### src/rtl/mem_arb_pkg.sv
// Shared constants for the unified instruction/data memory arbiter.
package mem_arb_pkg;

  localparam logic [1:0] OWN_NONE = 2'd0;
  localparam logic [1:0] OWN_IF   = 2'd1;
  localparam logic [1:0] OWN_D    = 2'd2;

  localparam int unsigned MAX_WAIT_DEF = 4;

  // Bit positions of the requesters in the request/grant vectors.
  localparam int unsigned SEL_IF = 0;
  localparam int unsigned SEL_D  = 1;

endpackage

### src/rtl/m_mem_arb_if.sv
// Requester and memory-side bus of the unified memory arbiter.
interface m_mem_arb_if #(
  parameter int unsigned AW = 32,
  parameter int unsigned DW = 32
);
  logic          w_if_req;
  logic [AW-1:0] w_if_addr;
  logic          w_if_gnt;
  logic          w_if_rvalid;
  logic [DW-1:0] w_if_rdata;

  logic          w_d_req;
  logic          w_d_we;
  logic [AW-1:0] w_d_addr;
  logic [DW-1:0] w_d_wdata;
  logic          w_d_gnt;
  logic          w_d_rvalid;
  logic [DW-1:0] w_d_rdata;

  logic          w_m_req;
  logic          w_m_we;
  logic [AW-1:0] w_m_addr;
  logic [DW-1:0] w_m_wdata;
  logic          w_m_ready;
  logic [DW-1:0] w_m_rdata;

  // Arbiter side.
  modport slave (
    input  w_if_req, w_if_addr, w_d_req, w_d_we, w_d_addr, w_d_wdata, w_m_ready, w_m_rdata,
    output w_if_gnt, w_if_rvalid, w_if_rdata, w_d_gnt, w_d_rvalid, w_d_rdata,
    output w_m_req, w_m_we, w_m_addr, w_m_wdata
  );

  // Requesters plus memory, as seen from the environment.
  modport master (
    output w_if_req, w_if_addr, w_d_req, w_d_we, w_d_addr, w_d_wdata, w_m_ready, w_m_rdata,
    input  w_if_gnt, w_if_rvalid, w_if_rdata, w_d_gnt, w_d_rvalid, w_d_rdata,
    input  w_m_req, w_m_we, w_m_addr, w_m_wdata
  );
endinterface

### src/rtl/m_arb_sel.sv
// Combinational priority select: data over fetch unless fetch has starved.
module m_arb_sel
  import mem_arb_pkg::*;
(
  input  logic [1:0] reqs,
  input  logic       prio_if,
  input  logic       ready,
  output logic [1:0] gnt
);

  always_comb begin
    gnt = '0;
    if (ready) begin
      if (prio_if && reqs[SEL_IF]) begin
        gnt[SEL_IF] = 1'b1;
      end else if (reqs[SEL_D]) begin
        gnt[SEL_D] = 1'b1;
      end else if (reqs[SEL_IF]) begin
        gnt[SEL_IF] = 1'b1;
      end
    end
  end

endmodule

### src/rtl/m_mem_arb.sv
// Shares one synchronous-read memory between fetch and load/store, with a
// starvation counter bounding how long fetch can lose to data accesses.
module m_mem_arb
  import mem_arb_pkg::*;
#(
  parameter int unsigned AW       = 32,
  parameter int unsigned DW       = 32,
  parameter int unsigned MAX_WAIT = MAX_WAIT_DEF
) (
  input logic        w_clk,
  input logic        w_rst_n,
  m_mem_arb_if.slave bus
);

  localparam int unsigned   SW      = $clog2(MAX_WAIT + 1);
  localparam logic [SW-1:0] MaxWait = SW'(MAX_WAIT);

  logic [1:0]    owner_q, owner_d;
  logic [SW-1:0] starve_q, starve_d;
  logic [1:0]    gnt;
  logic          prio_if;
  logic          m_req;
  logic          m_we;
  logic [AW-1:0] m_addr;
  logic [DW-1:0] m_wdata;

  assign prio_if = (starve_q == MaxWait);

  // Gating ready with reset keeps every grant low while in reset.
  m_arb_sel u_sel (
    .reqs    ({bus.w_d_req, bus.w_if_req}),
    .prio_if (prio_if),
    .ready   (bus.w_m_ready & w_rst_n),
    .gnt     (gnt)
  );

  always_comb begin
    m_req   = |gnt;
    m_we    = 1'b0;
    m_addr  = '0;
    m_wdata = '0;
    if (gnt[SEL_D]) begin
      m_we    = bus.w_d_we;
      m_addr  = bus.w_d_addr;
      m_wdata = bus.w_d_wdata;
    end else if (gnt[SEL_IF]) begin
      m_addr = bus.w_if_addr;
    end
  end

  // A grant implies ready, so every granted read returns data next cycle.
  always_comb begin
    owner_d = OWN_NONE;
    if (m_req && !m_we) begin
      owner_d = gnt[SEL_D] ? OWN_D : OWN_IF;
    end
  end

  always_comb begin
    starve_d = starve_q;
    if (gnt[SEL_IF] || !bus.w_if_req) begin
      starve_d = '0;
    end else if (bus.w_m_ready && (starve_q != MaxWait)) begin
      starve_d = starve_q + SW'(1);
    end
  end

  always_ff @(posedge w_clk) begin
    if (!w_rst_n) begin
      owner_q  <= OWN_NONE;
      starve_q <= '0;
    end else begin
      owner_q  <= owner_d;
      starve_q <= starve_d;
    end
  end

  assign bus.w_if_gnt    = gnt[SEL_IF];
  assign bus.w_d_gnt     = gnt[SEL_D];
  assign bus.w_m_req     = m_req;
  assign bus.w_m_we      = m_we;
  assign bus.w_m_addr    = m_addr;
  assign bus.w_m_wdata   = m_wdata;
  assign bus.w_if_rvalid = (owner_q == OWN_IF);
  assign bus.w_d_rvalid  = (owner_q == OWN_D);
  assign bus.w_if_rdata  = bus.w_m_rdata;
  assign bus.w_d_rdata   = bus.w_m_rdata;

endmodule

### src/flat_wrapper.sv
// flat-port wrapper written by rule: the top's interface ports become plain ports
module m_mem_arb_flat import mem_arb_pkg::*;
#(
  parameter int unsigned AW       = 32,
  parameter int unsigned DW       = 32,
  parameter int unsigned MAX_WAIT = MAX_WAIT_DEF
)
  (w_clk, w_rst_n, bus_w_if_req, bus_w_if_addr, bus_w_d_req, bus_w_d_we, bus_w_d_addr, bus_w_d_wdata, bus_w_m_ready, bus_w_m_rdata, bus_w_if_gnt, bus_w_if_rvalid, bus_w_if_rdata, bus_w_d_gnt, bus_w_d_rvalid, bus_w_d_rdata, bus_w_m_req, bus_w_m_we, bus_w_m_addr, bus_w_m_wdata);
  m_mem_arb_if #(.AW(AW), .DW(DW)) bus_i ();
  input logic w_clk;
  input logic w_rst_n;
  input wire logic [$bits(bus_i.w_if_req)-1:0] bus_w_if_req;
  input wire logic [$bits(bus_i.w_if_addr)-1:0] bus_w_if_addr;
  input wire logic [$bits(bus_i.w_d_req)-1:0] bus_w_d_req;
  input wire logic [$bits(bus_i.w_d_we)-1:0] bus_w_d_we;
  input wire logic [$bits(bus_i.w_d_addr)-1:0] bus_w_d_addr;
  input wire logic [$bits(bus_i.w_d_wdata)-1:0] bus_w_d_wdata;
  input wire logic [$bits(bus_i.w_m_ready)-1:0] bus_w_m_ready;
  input wire logic [$bits(bus_i.w_m_rdata)-1:0] bus_w_m_rdata;
  output wire logic [$bits(bus_i.w_if_gnt)-1:0] bus_w_if_gnt;
  output wire logic [$bits(bus_i.w_if_rvalid)-1:0] bus_w_if_rvalid;
  output wire logic [$bits(bus_i.w_if_rdata)-1:0] bus_w_if_rdata;
  output wire logic [$bits(bus_i.w_d_gnt)-1:0] bus_w_d_gnt;
  output wire logic [$bits(bus_i.w_d_rvalid)-1:0] bus_w_d_rvalid;
  output wire logic [$bits(bus_i.w_d_rdata)-1:0] bus_w_d_rdata;
  output wire logic [$bits(bus_i.w_m_req)-1:0] bus_w_m_req;
  output wire logic [$bits(bus_i.w_m_we)-1:0] bus_w_m_we;
  output wire logic [$bits(bus_i.w_m_addr)-1:0] bus_w_m_addr;
  output wire logic [$bits(bus_i.w_m_wdata)-1:0] bus_w_m_wdata;
  assign bus_i.w_if_req = bus_w_if_req;
  assign bus_i.w_if_addr = bus_w_if_addr;
  assign bus_i.w_d_req = bus_w_d_req;
  assign bus_i.w_d_we = bus_w_d_we;
  assign bus_i.w_d_addr = bus_w_d_addr;
  assign bus_i.w_d_wdata = bus_w_d_wdata;
  assign bus_i.w_m_ready = bus_w_m_ready;
  assign bus_i.w_m_rdata = bus_w_m_rdata;
  assign bus_w_if_gnt = bus_i.w_if_gnt;
  assign bus_w_if_rvalid = bus_i.w_if_rvalid;
  assign bus_w_if_rdata = bus_i.w_if_rdata;
  assign bus_w_d_gnt = bus_i.w_d_gnt;
  assign bus_w_d_rvalid = bus_i.w_d_rvalid;
  assign bus_w_d_rdata = bus_i.w_d_rdata;
  assign bus_w_m_req = bus_i.w_m_req;
  assign bus_w_m_we = bus_i.w_m_we;
  assign bus_w_m_addr = bus_i.w_m_addr;
  assign bus_w_m_wdata = bus_i.w_m_wdata;
  m_mem_arb #(.AW(AW), .DW(DW), .MAX_WAIT(MAX_WAIT)) u_core (.w_clk(w_clk), .w_rst_n(w_rst_n), .bus(bus_i));
endmodule
### config.mk
export PLATFORM = ihp-sg13g2
export DESIGN_NAME = m_mem_arb_flat
export DESIGN_NICKNAME = d
export VERILOG_FILES = /design/src/rtl/mem_arb_pkg.sv /design/src/rtl/m_mem_arb_if.sv /design/src/rtl/m_arb_sel.sv /design/src/rtl/m_mem_arb.sv /design/src/flat_wrapper.sv
export SDC_FILE = /design/constraint.sdc
export NUM_CORES = 1
export LEC_CHECK = 0
export ABC_AREA = 1
export BUFFER_PORTS_ARGS = -buffer_cell sg13g2_buf_2
export CORE_MARGIN = 22
export CORE_UTILIZATION = 31
export CTS_BUF_LIST = sg13g2_buf_16
export DETAILED_ROUTE_END_ITERATION = 7
export PLACE_DENSITY = 0.89
export SLEW_MARGIN = 15
export SYNTH_ARGS = -nofsm -noshare
export SYNTH_HDL_FRONTEND = slang
export SYNTH_SLANG_ARGS = --single-unit
### constraint.sdc
create_clock -name w_clk -period 2.07 [get_ports w_clk]
set_input_delay 0.414 -clock w_clk [delete_from_list [all_inputs] [get_ports w_clk]]
set_output_delay 0.414 -clock w_clk [all_outputs]
set_load 0.02 [all_outputs]
**Word-level counts from Yosys, hierarchy flattened**

Cells that the tools add are included.

- $add $sub $neg: 1
- Equality and inequality tests: 4
- Multiplexer cells: 11
- Bitwise operators: 2
- Reduce and logical (&&, ||, !) cells: 9

Operator list:

| kind | number |
|---|---|
| 32-bit two-way mux | 3 |
| 1-bit two-way mux | 6 |
| 2-bit two-way mux | 2 |
| 2-bit OR reduction | 2 |
| 3-bit by 1-bit adder with 3-bit output, second input constant | 1 |
| 3-bit equality test, second input constant | 1 |
| 1-bit logical AND | 3 |
| 3-bit inequality test, second input constant | 1 |
| 2-bit by 1-bit equality test with 1-bit output, second input constant | 1 |
| 2-bit equality test, second input constant | 1 |
| 1-bit zero test | 2 |
| 2-bit AND reduction | 1 |
| 1-bit AND | 1 |
| 1-bit logical OR | 1 |
| 1-bit NOT | 1 |

- Flip-flop bits (word level): 5

**Depth between registers and ports, before layout**

Gate-level depths: netlist (run 1).

- Depth after elaboration: 8
- Depth in mapped cells: 6
- Mapped depth without buffers: 6

**Hierarchy**

From an unflattened synthesis (run 1), not the netlist that was laid out.

- Cells, all modules: 276
- Area total of the unflattened synthesis: 2273.4 µm²

By module, submodules not included:

| module | times used | cells an instance | area each (µm²) | seq. area each (µm²) |
|---|---|---|---|---|
| m_mem_arb | 1 | 268 | 2193.6 | 244.9 |
| m_arb_sel | 1 | 8 | 79.8 | 0.0 |

**Least setup slack after synthesis (run 1)**

No wires, ideal clock.

- Kind: input to output
- Start point: input bus_w_m_ready
- End point: output bus_w_m_wdata[10]
- Data arrival time: 962 ps
- Setup slack: 694 ps
- Cell stages on the path: 5
- Path through: nand2_2 > nor2_2 > nand2_2 > buf_2 > nor2b_1

- Word-level cells in the longest chain between the ends: 3

RTL lines:

| item | RTL line | text |
|---|---|---|
| from (decl) | flat_wrapper.sv:18 | `input wire logic [$bits(bus_i.w_m_ready)-1:0] bus_w_m_ready;` |
| 1-bit AND | m_mem_arb.sv:33 | `.ready (bus.w_m_ready & w_rst_n),` |
| 2-bit two-way mux | m_arb_sel.sv:13 | `if (ready) begin` |
| 32-bit two-way mux | m_mem_arb.sv:42 | `if (gnt[SEL_D]) begin` |
| to (decl) | flat_wrapper.sv:29 | `output wire logic [$bits(bus_i.w_m_wdata)-1:0] bus_w_m_wdata;` |

Every way passes these cells.

**Worst setup path in the final report (run 1)**

- Start point: input bus_w_if_req
- End point: output bus_w_m_addr[13]

- Word-level cells in the longest chain between the ends: 6

RTL lines:

| item | RTL line | text |
|---|---|---|
| from (decl) | flat_wrapper.sv:12 | `input wire logic [$bits(bus_i.w_if_req)-1:0] bus_w_if_req;` |
| 1-bit two-way mux | m_arb_sel.sv:18 | `end else if (reqs[SEL_IF]) begin` |
| 1-bit two-way mux | m_arb_sel.sv:16 | `end else if (reqs[SEL_D]) begin` |
| 1-bit two-way mux | m_arb_sel.sv:14 | `if (prio_if && reqs[SEL_IF]) begin` |
| 2-bit two-way mux (*) | m_arb_sel.sv:13 |  |
| 32-bit two-way mux | m_mem_arb.sv:46 | `end else if (gnt[SEL_IF]) begin` |
| 32-bit two-way mux (*) | m_mem_arb.sv:42 |  |
| to (decl) | flat_wrapper.sv:28 | `output wire logic [$bits(bus_i.w_m_addr)-1:0] bus_w_m_addr;` |

Mark *: on every way between the ends. The rest lies on a longest branch, timed or not.

==> results.cfg, run 1 <==
[run_status]
status = complete, no violations

[pwr]
p_int_w = 0.000444
seqPwrFrac_pct = 23.3
p_sw_share_pct = 23.1
irDropWorstVdd_v = 0.000567
leakagePower_nw = 238
p_switching_w = 0.000134
power.density_nw_per_um2 = 165
pwr-share-comb_pct = 32.3
clock_power_share_pct = 44.4

[clock_tree]
clock_latency_ns = 0.12
cts.repair.resized = 0
cts_hold_buf = 0
tritoncts = built
htreeDepth = 1
cts_sinks = 5
post-cts-setup-buffers = 0
cts-root-buf = buf_16
clk_pin_slew_ns = 0.02
cts_buffers = 3
max-clock-path-buffers = 2

[setup_path]
crit_top_cell = buf_2
crit_required_ns = 1.66
path_buf_inv = 4
crit_arrival_ns = 1.29
worstSetupEndpointType = primary output
crit_chain = buf_2 -> nand3_1 -> buf_2 -> buf_1 -> nand3_1 -> nand2_1 -> buf_2
cp_top_family = buffers and inverters
critPathKind = in2out
critPathLaunchType = input pin
critPathMaxFanout = 8
slowest_delay_ns = 0.25
crit_slowest_cell = nand3_1

[yosys]
syn_avg_cell_area_um2 = 9.00
synth_xor_area_share_pct = 1.31
ys_seq_elements = 5
yosysUniqueCellTypes = 14
yosysSeqAreaShare_pct = 11.1
synth_simple_gate_area_share_pct = 58.7
synth_top_cell_by_area = nand3_1
synth-compound-area-share_pct = 0.410
syn-cell-area_um2 = 2210
synth_cells = 246
synth_comb_area_leader = simple AND/OR/NAND/NOR gates
synth_warnings = 1
synth_area_leaders = nand3_1 (27%), buf_1 (24%), nor2b_1 (16%)
yosys-mux-area-fraction_pct = 0
yosysTopAreaCellShare_pct = 27.0

[timing]
post-route-period-util_pct = 82.3
slew_headroom_pct = 88.9
setup_ws_ns = 0.365
hold_viol_final = 0
max_freq_mhz = 587
rsz0062_at_grt = no
drv_fanout = 0
worst_slew_pin_slew_ns = 0.279
finClkSkew_ns = 0.000967
maxSlewViolCount = 0
period_needed_ns = 1.70
setup_violations = 0
setup_tns_ns = 0

[route]
drt-vias-per-instance = 4.79
first_iter_violations = 92
vias = 1758
wirelength_um = 9660
dr.pass1.iters = 4
drc = 0
wl_per_cell_um = 26.3
postRouteAntennaNets = 0

[die]
coreArea_um2 = 6990
taps = 0
row_count = 22
ios = 268
die_y_um = 129
initial_core_util_pct = 31.7
die_area_um2 = 16500
dieWidth_um = 129

[place]
dp_hpwl_um = 8670
dp_slack_ns = 0.320
place_congestion = 0.621
portBuffers = 171

[global_routing]
antenna_found_initial = 0
gr-usage-all-layers_pct = 7.71
grt_pass1_wl_um = 13400
grt_max_degree = 9
overflow = 0
grt_pass1_vias = 1818

[min_path]
hp-class = reg2reg

[layout]
nNetsFinal = 502
final_cell_mix = buf_2 (173), nand3_1 (66), nor2b_1 (39)
n_antenna_cell = 0
syn2layout_area_growth_pct = 58.4
final_common_cell = buf_2
drive_above_1_share_pct = 48.8

[run]
drv_cap = 0
==> cells by family after synthesis <==
family / count (synthesis)
buffers and inverters: 86
flip-flops: 5
AO/OA/AOI/OAI: 1
XOR/XNOR: 2
other: 1
AND/OR/NAND/NOR: 151
==> worst register-to-register path: cells and delay by family, from the launching register on <==
| family | cells | stage delay, ns |
|---|---|---|
| flip-flops | 1 | 0.19 |
| AND/OR/NAND/NOR | 4 | 0.56 |
| buffers and inverters | 1 | 0.17 |
==> worst paths after layout <==
kind	startpoint	to	slack, ns	depth (start not counted)
setup / recovery	bus_w_if_req	bus_w_m_addr[13]	0.37	7
hold / removal	u_core.starve_q[2]$_SDFFE_PP0P_	u_core.starve_q[2]$_SDFFE_PP0P_	0.38	2
hold reg to reg	u_core.starve_q[2]$_SDFFE_PP0P_	u_core.starve_q[2]$_SDFFE_PP0P_	0.38	2
setup reg to reg	u_core.starve_q[1]$_SDFFE_PP0P_	u_core.owner_q[1]$_SDFF_PN0_	1.01	5
==> area by class of cell <==
type / count / area (um2)
inverter: 6 / 32.7
sequential: 5 / 245
fill: 466 / 3480
timing repair buffer: 193 / 1710
tie: 5 / 36.3
clock inverter: 1 / 5.44
multi-input combinational: 154 / 1340
clock buffer: 3 / 136
==> state kept, by name (all words and copies together), names as in the netlist <==
| name | cells |
|---|---|
| u_core.owner_q | 2 |
| u_core.starve_q | 3 |
==> through the flow <==
step | power, W | hold slack (ns) | util [%] | instance area [um2] | instances
after CTS | 0.000581 | 0.389 | 50.2 | 3510 | 367
after global placement | 0.000318 | 0.355 | 48.2 | 3370 | 363
after detailed placement | 0.000322 | 0.380 | 48.2 | 3370 | 363
after global routing | 0.000600 | 0.418 | 50.2 | 3510 | 367
final | 0.000578 | 0.380 | 50.2 | 3510 | 367
after floorplan | 0.000278 | 0.337 | - | 2240 | 250
==> cell usage after synthesis <==
master and n:
buf_1 74, nand3_1 66, nor2b_1 39, nand2_1 38
buf_2 6, inv_1 6, dfrbpq_1 5, nor2_1 4
nand2_2 2, xnor2_1 2, a21oi_1 1, nand2b_1 1
nor2_2 1, tiehi 1
==> routing by layer <==
metal	global-route usage [%]	vias up	wire, um
Metal4	0.353	0	214
Metal2	18.8	757	4810
Metal5	0	-	0
Metal3	12.5	40	4630
Metal1	-	961	-
==> power groups by stage <==
stage	registers, W	logic [W]	clock network [W]
detailed placement	0.000136	0.000186	0
floorplan	0.000135	0.000143	0
finish	0.000135	0.000186	0.000257
CTS	0.000135	0.000187	0.000259
global route	0.000135	0.000201	0.000265
global placement	0.000135	0.000183	0
Note: power is estimated with default switching activity, not from simulation.
==> run 2: changes to the inputs <==
--- a/config.mk
+++ b/config.mk
@@ -8,10 +8,10 @@
 export ABC_AREA = 1
 export BUFFER_PORTS_ARGS = -buffer_cell sg13g2_buf_2
 export CORE_MARGIN = 22
-export CORE_UTILIZATION = 31
+export CORE_UTILIZATION = 29
 export CTS_BUF_LIST = sg13g2_buf_16
 export DETAILED_ROUTE_END_ITERATION = 7
-export PLACE_DENSITY = 0.89
+export PLACE_DENSITY = 0.84
 export SLEW_MARGIN = 15
 export SYNTH_ARGS = -nofsm -noshare
 export SYNTH_HDL_FRONTEND = slang
==> constraint.sdc (replaced) <==
create_clock -name w_clk -period 1.6 [get_ports w_clk]
set_input_delay 0.32 -clock w_clk [delete_from_list [all_inputs] [get_ports w_clk]]
set_output_delay 0.32 -clock w_clk [all_outputs]
set_load 0.02 [all_outputs]
==> results.cfg, run 2 (synthesis gave the netlist of run 1 again) <==
[run_status]
status = complete, no violations

[route]
wl_per_cell_um = 26.0
wirelength_um = 9600
wl_metal3_um = 4670
dr.pass1.iters = 4
first_iter_violations = 40
metal4WireLength_um = 121
vias = 1758
metal2Wirelength_um = 4810
drt-vias-per-instance = 4.76
drc = 0
postRouteAntennaNets = 0

[global_routing]
metal3_usage_pct = 12.2
overflow = 0
antenna_found_initial = 0
gr-max-usage-layer = Metal2
grt_pass1_wl_um = 13700
gr-usage-all-layers_pct = 7.29
use_metal2_pct = 17.2
grt_max_degree = 9
grt_pass1_vias = 1801
use_metal4_pct = 0.376

[layout]
largestRegisters = u_core.starve_q: 3 flops, u_core.owner_q: 2 flops
largest_reg_flops = 3
finalCoreUtilization_pct = 49.4
regMostFlops = u_core.starve_q
final_common_cell = buf_2
syn2layout_area_growth_pct = 61.1
final_cell_mix = buf_2 (176), nand3_1 (66), nor2b_1 (39)
n_antenna_cell = 0
fin_cells = 369
nNetsFinal = 504
drive_above_1_share_pct = 50.1

[timing]
worst_slew_pin_slew_ns = 0.260
period_needed_ns = 1.48
max_freq_mhz = 675
finClkSkew_ns = 0.000622
hold_viol_final = 0
setup_tns_ns = 0
rsz0062_at_grt = no
maxSlewViolCount = 0
post-route-period-util_pct = 92.6
slew_headroom_pct = 89.6
setup_violations = 0
drv_fanout = 0

[pwr]
p_total_w = 0.000752
leakagePower_nw = 252
irDropWorstVdd_v = 0.00154
power.density_nw_per_um2 = 211

[clock_tree]
htreeDepth = 1
clk_pin_slew_ns = 0.02
cts_sinks = 5
clock_latency_ns = 0.12
max-clock-path-buffers = 2
cts_buffers = 3
cts_hold_buf = 0
post-cts-setup-buffers = 0
cts.repair.resized = 0
cts-root-buf = buf_16
tritoncts = built

[die]
row_count = 22
ios = 268
die_area_um2 = 17300
dieWidth_um = 131
taps = 0
initial_core_util_pct = 30.6
die_y_um = 131
coreArea_um2 = 7220

[min_path]
hp-class = in2reg

[place]
dp_hpwl_um = 8730
post-place-cells = 365
portBuffers = 171
place_congestion = 0.638

[setup_path]
worstSetupEndpointType = primary output
crit_arrival_ns = 1.16
crit_required_ns = 1.28
critPathMaxFanout = 8
critPathKind = in2out
critPathLaunchType = input pin

[run]
drv_cap = 0
run 2: changes by cell type in the layout (fill, tap and decap cells not counted):
| cell | delta |
|---|---|
| buf_4 | +1 |
| buf_2 | +3 |
| buf_1 | -4 |
| buf_8 | +2 |
run 2: area by class of cell:
type | instances | area, um2
clock buffer | 3 | 136
clock inverter | 1 | 5.44
fill | 473 | 3660
inverter | 6 | 32.7
multi-input combinational | 154 | 1340
sequential | 5 | 245
tie | 5 | 36.3
timing repair buffer | 195 | 1770
run 2: stage by stage:
step	worst slack (ns)	hold slack, ns	instance area (um2)
2_1_floorplan	0.412	0.337	2240
6_report	0.118	0.328	3570
4_1_cts	0.115	0.328	3570
3_5_place_dp	0.121	0.365	3430
5_1_grt	0.00159	0.330	3570
3_3_place_gp	0.161	0.353	3430
run 2: report_power, final:
group	total [W]	internal (W)	switching (W)
sequential	0.000174	0.000173	0.00000117
clock	0.000333	0.000274	0.0000591
combinational	0.000245	0.000132	0.000113
run 2: path summary, 6_finish.rpt:
kind,slack [ns],endpoint,startpoint,cells past startpoint
worst min register to register,0.37,u_core.starve_q[1]$_SDFFE_PP0P_,u_core.starve_q[1]$_SDFFE_PP0P_,2
worst min-delay path,0.33,u_core.owner_q[1]$_SDFF_PN0_,bus_w_d_we,2
worst max-delay path,0.12,bus_w_m_addr[30],bus_w_m_ready,7
worst max register to register,0.68,u_core.starve_q[2]$_SDFFE_PP0P_,u_core.starve_q[1]$_SDFFE_PP0P_,6
run 2: per-layer routing:
| layer | part of all wire [%] | vias to the layer above |
|---|---|---|
| Metal1 | - | 967 |
| Metal2 | 50 | 758 |
| Metal3 | 49 | 33 |
| Metal4 | 1.3 | 0 |
| Metal5 | 0 | - |
run 2: critical path, cell delays in order:
cell and delay, ns:
buf_2 0.07, nand2_2 0.07, nor2_1 0.22, buf_2 0.19
nand3_1 0.12, nand2_1 0.06, buf_2 0.10
==> run 3: changes to the inputs <==
--- a/config.mk
+++ b/config.mk
@@ -9,7 +9,6 @@
 export BUFFER_PORTS_ARGS = -buffer_cell sg13g2_buf_2
 export CORE_MARGIN = 22
 export CORE_UTILIZATION = 29
-export CTS_BUF_LIST = sg13g2_buf_16
 export DETAILED_ROUTE_END_ITERATION = 7
 export PLACE_DENSITY = 0.84
 export SLEW_MARGIN = 15
==> results.cfg, run 3 (synthesis gave the netlist of run 1 again) <==
[place]
dp_hpwl_um = 8730
portBuffers = 171
place_congestion = 0.638

[timing]
period_needed_ns = 1.48
hold_viol_final = 0
setup_violations = 0
holdWs_ns = 0.282
post-route-period-util_pct = 92.6
maxSlewViolCount = 0
setup_tns_ns = 0
worst_slew_pin_slew_ns = 0.259
rsz0062_at_grt = no
drv_fanout = 0
slew_headroom_pct = 89.7
max_freq_mhz = 675
finClkSkew_ns = 0.00250

[clock_tree]
post-cts-setup-buffers = 0
clock_latency_ns = 0.16
cts-root-buf = buf_4
tritoncts = built
htreeDepth = 1
cts.repair.resized = 0
cts_hold_buf = 0
max-clock-path-buffers = 2
cts_sinks = 5
clk_pin_slew_ns = 0.03
cts_buffers = 3

[setup_path]
crit_chain = buf_2 -> nand2_2 -> nor2_1 -> buf_2 -> nand3_1 -> nand2_1 -> buf_2
crit_top_cell = buf_2
slowest_delay_ns = 0.22
critPathKind = in2out
crit_required_ns = 1.28
crit_arrival_ns = 1.16
path_buf_inv = 3
critPathLaunchType = input pin
crit_slowest_cell = nor2_1
critPathMaxFanout = 8
cp_top_family = simple AND/OR/NAND/NOR gates
reg2reg_slack_ns = 0.68
worstSetupEndpointType = primary output

[run]
drv_cap = 0

[layout]
finalCoreUtilization_pct = 48.1
drive_above_1_share_pct = 50.1
nNetsFinal = 504
final_cell_mix = buf_2 (176), nand3_1 (66), nor2b_1 (39)
n_antenna_cell = 0
regMostFlops = u_core.starve_q
syn2layout_area_growth_pct = 57.0
final_common_cell = buf_2
largest_reg_flops = 3
largestRegisters = u_core.starve_q: 3 flops, u_core.owner_q: 2 flops

[route]
metal2Wirelength_um = 4780
wl_per_cell_um = 26.0
wirelength_um = 9590
postRouteAntennaNets = 0
drt-vias-per-instance = 4.79
wl_metal3_um = 4660
first_iter_violations = 39
vias = 1768
dr.pass1.iters = 4
metal4WireLength_um = 139
drc = 0

[global_routing]
grt_max_degree = 9
grt_pass1_vias = 1802
overflow = 0
grt_pass1_wl_um = 13700
gr-usage-all-layers_pct = 7.29
antenna_found_initial = 0

[min_path]
hp-class = in2reg

[pwr]
leakagePower_nw = 254
irDropWorstVdd_v = 0.00154
power.density_nw_per_um2 = 151

[die]
coreArea_um2 = 7220
dieWidth_um = 131
ios = 268
die_y_um = 131
die_area_um2 = 17300
row_count = 22
initial_core_util_pct = 30.6
taps = 0

[run_status]
status = complete, no violations
[run 3: changes by cell type in the layout (fill, tap and decap cells not counted)]
| cell | before | now |
|---|---|---|
| buf_4 | 1 | 4 |
| buf_16 | 3 | 0 |
[run 3: worst paths after layout]
check	startpoint	end	depth (start not counted)
max	bus_w_m_ready	bus_w_m_addr[30]	7
min	bus_w_d_we	u_core.owner_q[1]$_SDFF_PN0_	2
max reg2reg	u_core.starve_q[1]$_SDFFE_PP0P_	u_core.starve_q[2]$_SDFFE_PP0P_	6
min reg2reg	u_core.starve_q[1]$_SDFFE_PP0P_	u_core.starve_q[1]$_SDFFE_PP0P_	2
[run 3: cell type report]
| type | count | area (um2) |
|---|---|---|
| Clock inverter | 1 | 5.44 |
| Tie cell | 5 | 36.3 |
| Sequential cell | 5 | 245 |
| Fill cell | 482 | 3750 |
| Inverter | 6 | 32.7 |
| Multi-Input combinational cell | 154 | 1340 |
| Timing Repair Buffer | 195 | 1770 |
| Clock buffer | 3 | 43.5 |
[run 3: worst register-to-register path: stages, from the launching register on]
cell	delay, ns
dfrbpq_1	0.20
nor2_1	0.06
nand2_1	0.05
nand2_1	0.17
nand2_1	0.13
nand2_1	0.11
nor2b_1	0.07
[run 3: report_power, final]
group          internal [W]  switching (W)
sequential         0.000173     0.00000117
clock             0.0000701      0.0000355
combinational      0.000132       0.000113
total              0.000375       0.000149
[run 3: routing by layer]
layer	global-route usage [%]	part of all wire [%]	vias up
Metal1	-	-	966
Metal2	17.2	50	764
Metal3	12.2	49	38
Metal4	0.376	1.5	0
Metal5	0	0	-
[run 3: stage by stage]
step | worst slack [ns] | instances | cell area [um2] | total power, W
2_1_floorplan | 0.412 | 250 | 2240 | 0.000360
3_3_place_gp | 0.161 | 365 | 3430 | 0.000416
3_5_place_dp | 0.121 | 365 | 3430 | 0.000421
4_1_cts | 0.115 | 369 | 3470 | 0.000527
5_1_grt | 0.00159 | 369 | 3470 | 0.000551
6_report | 0.119 | 369 | 3470 | 0.000525
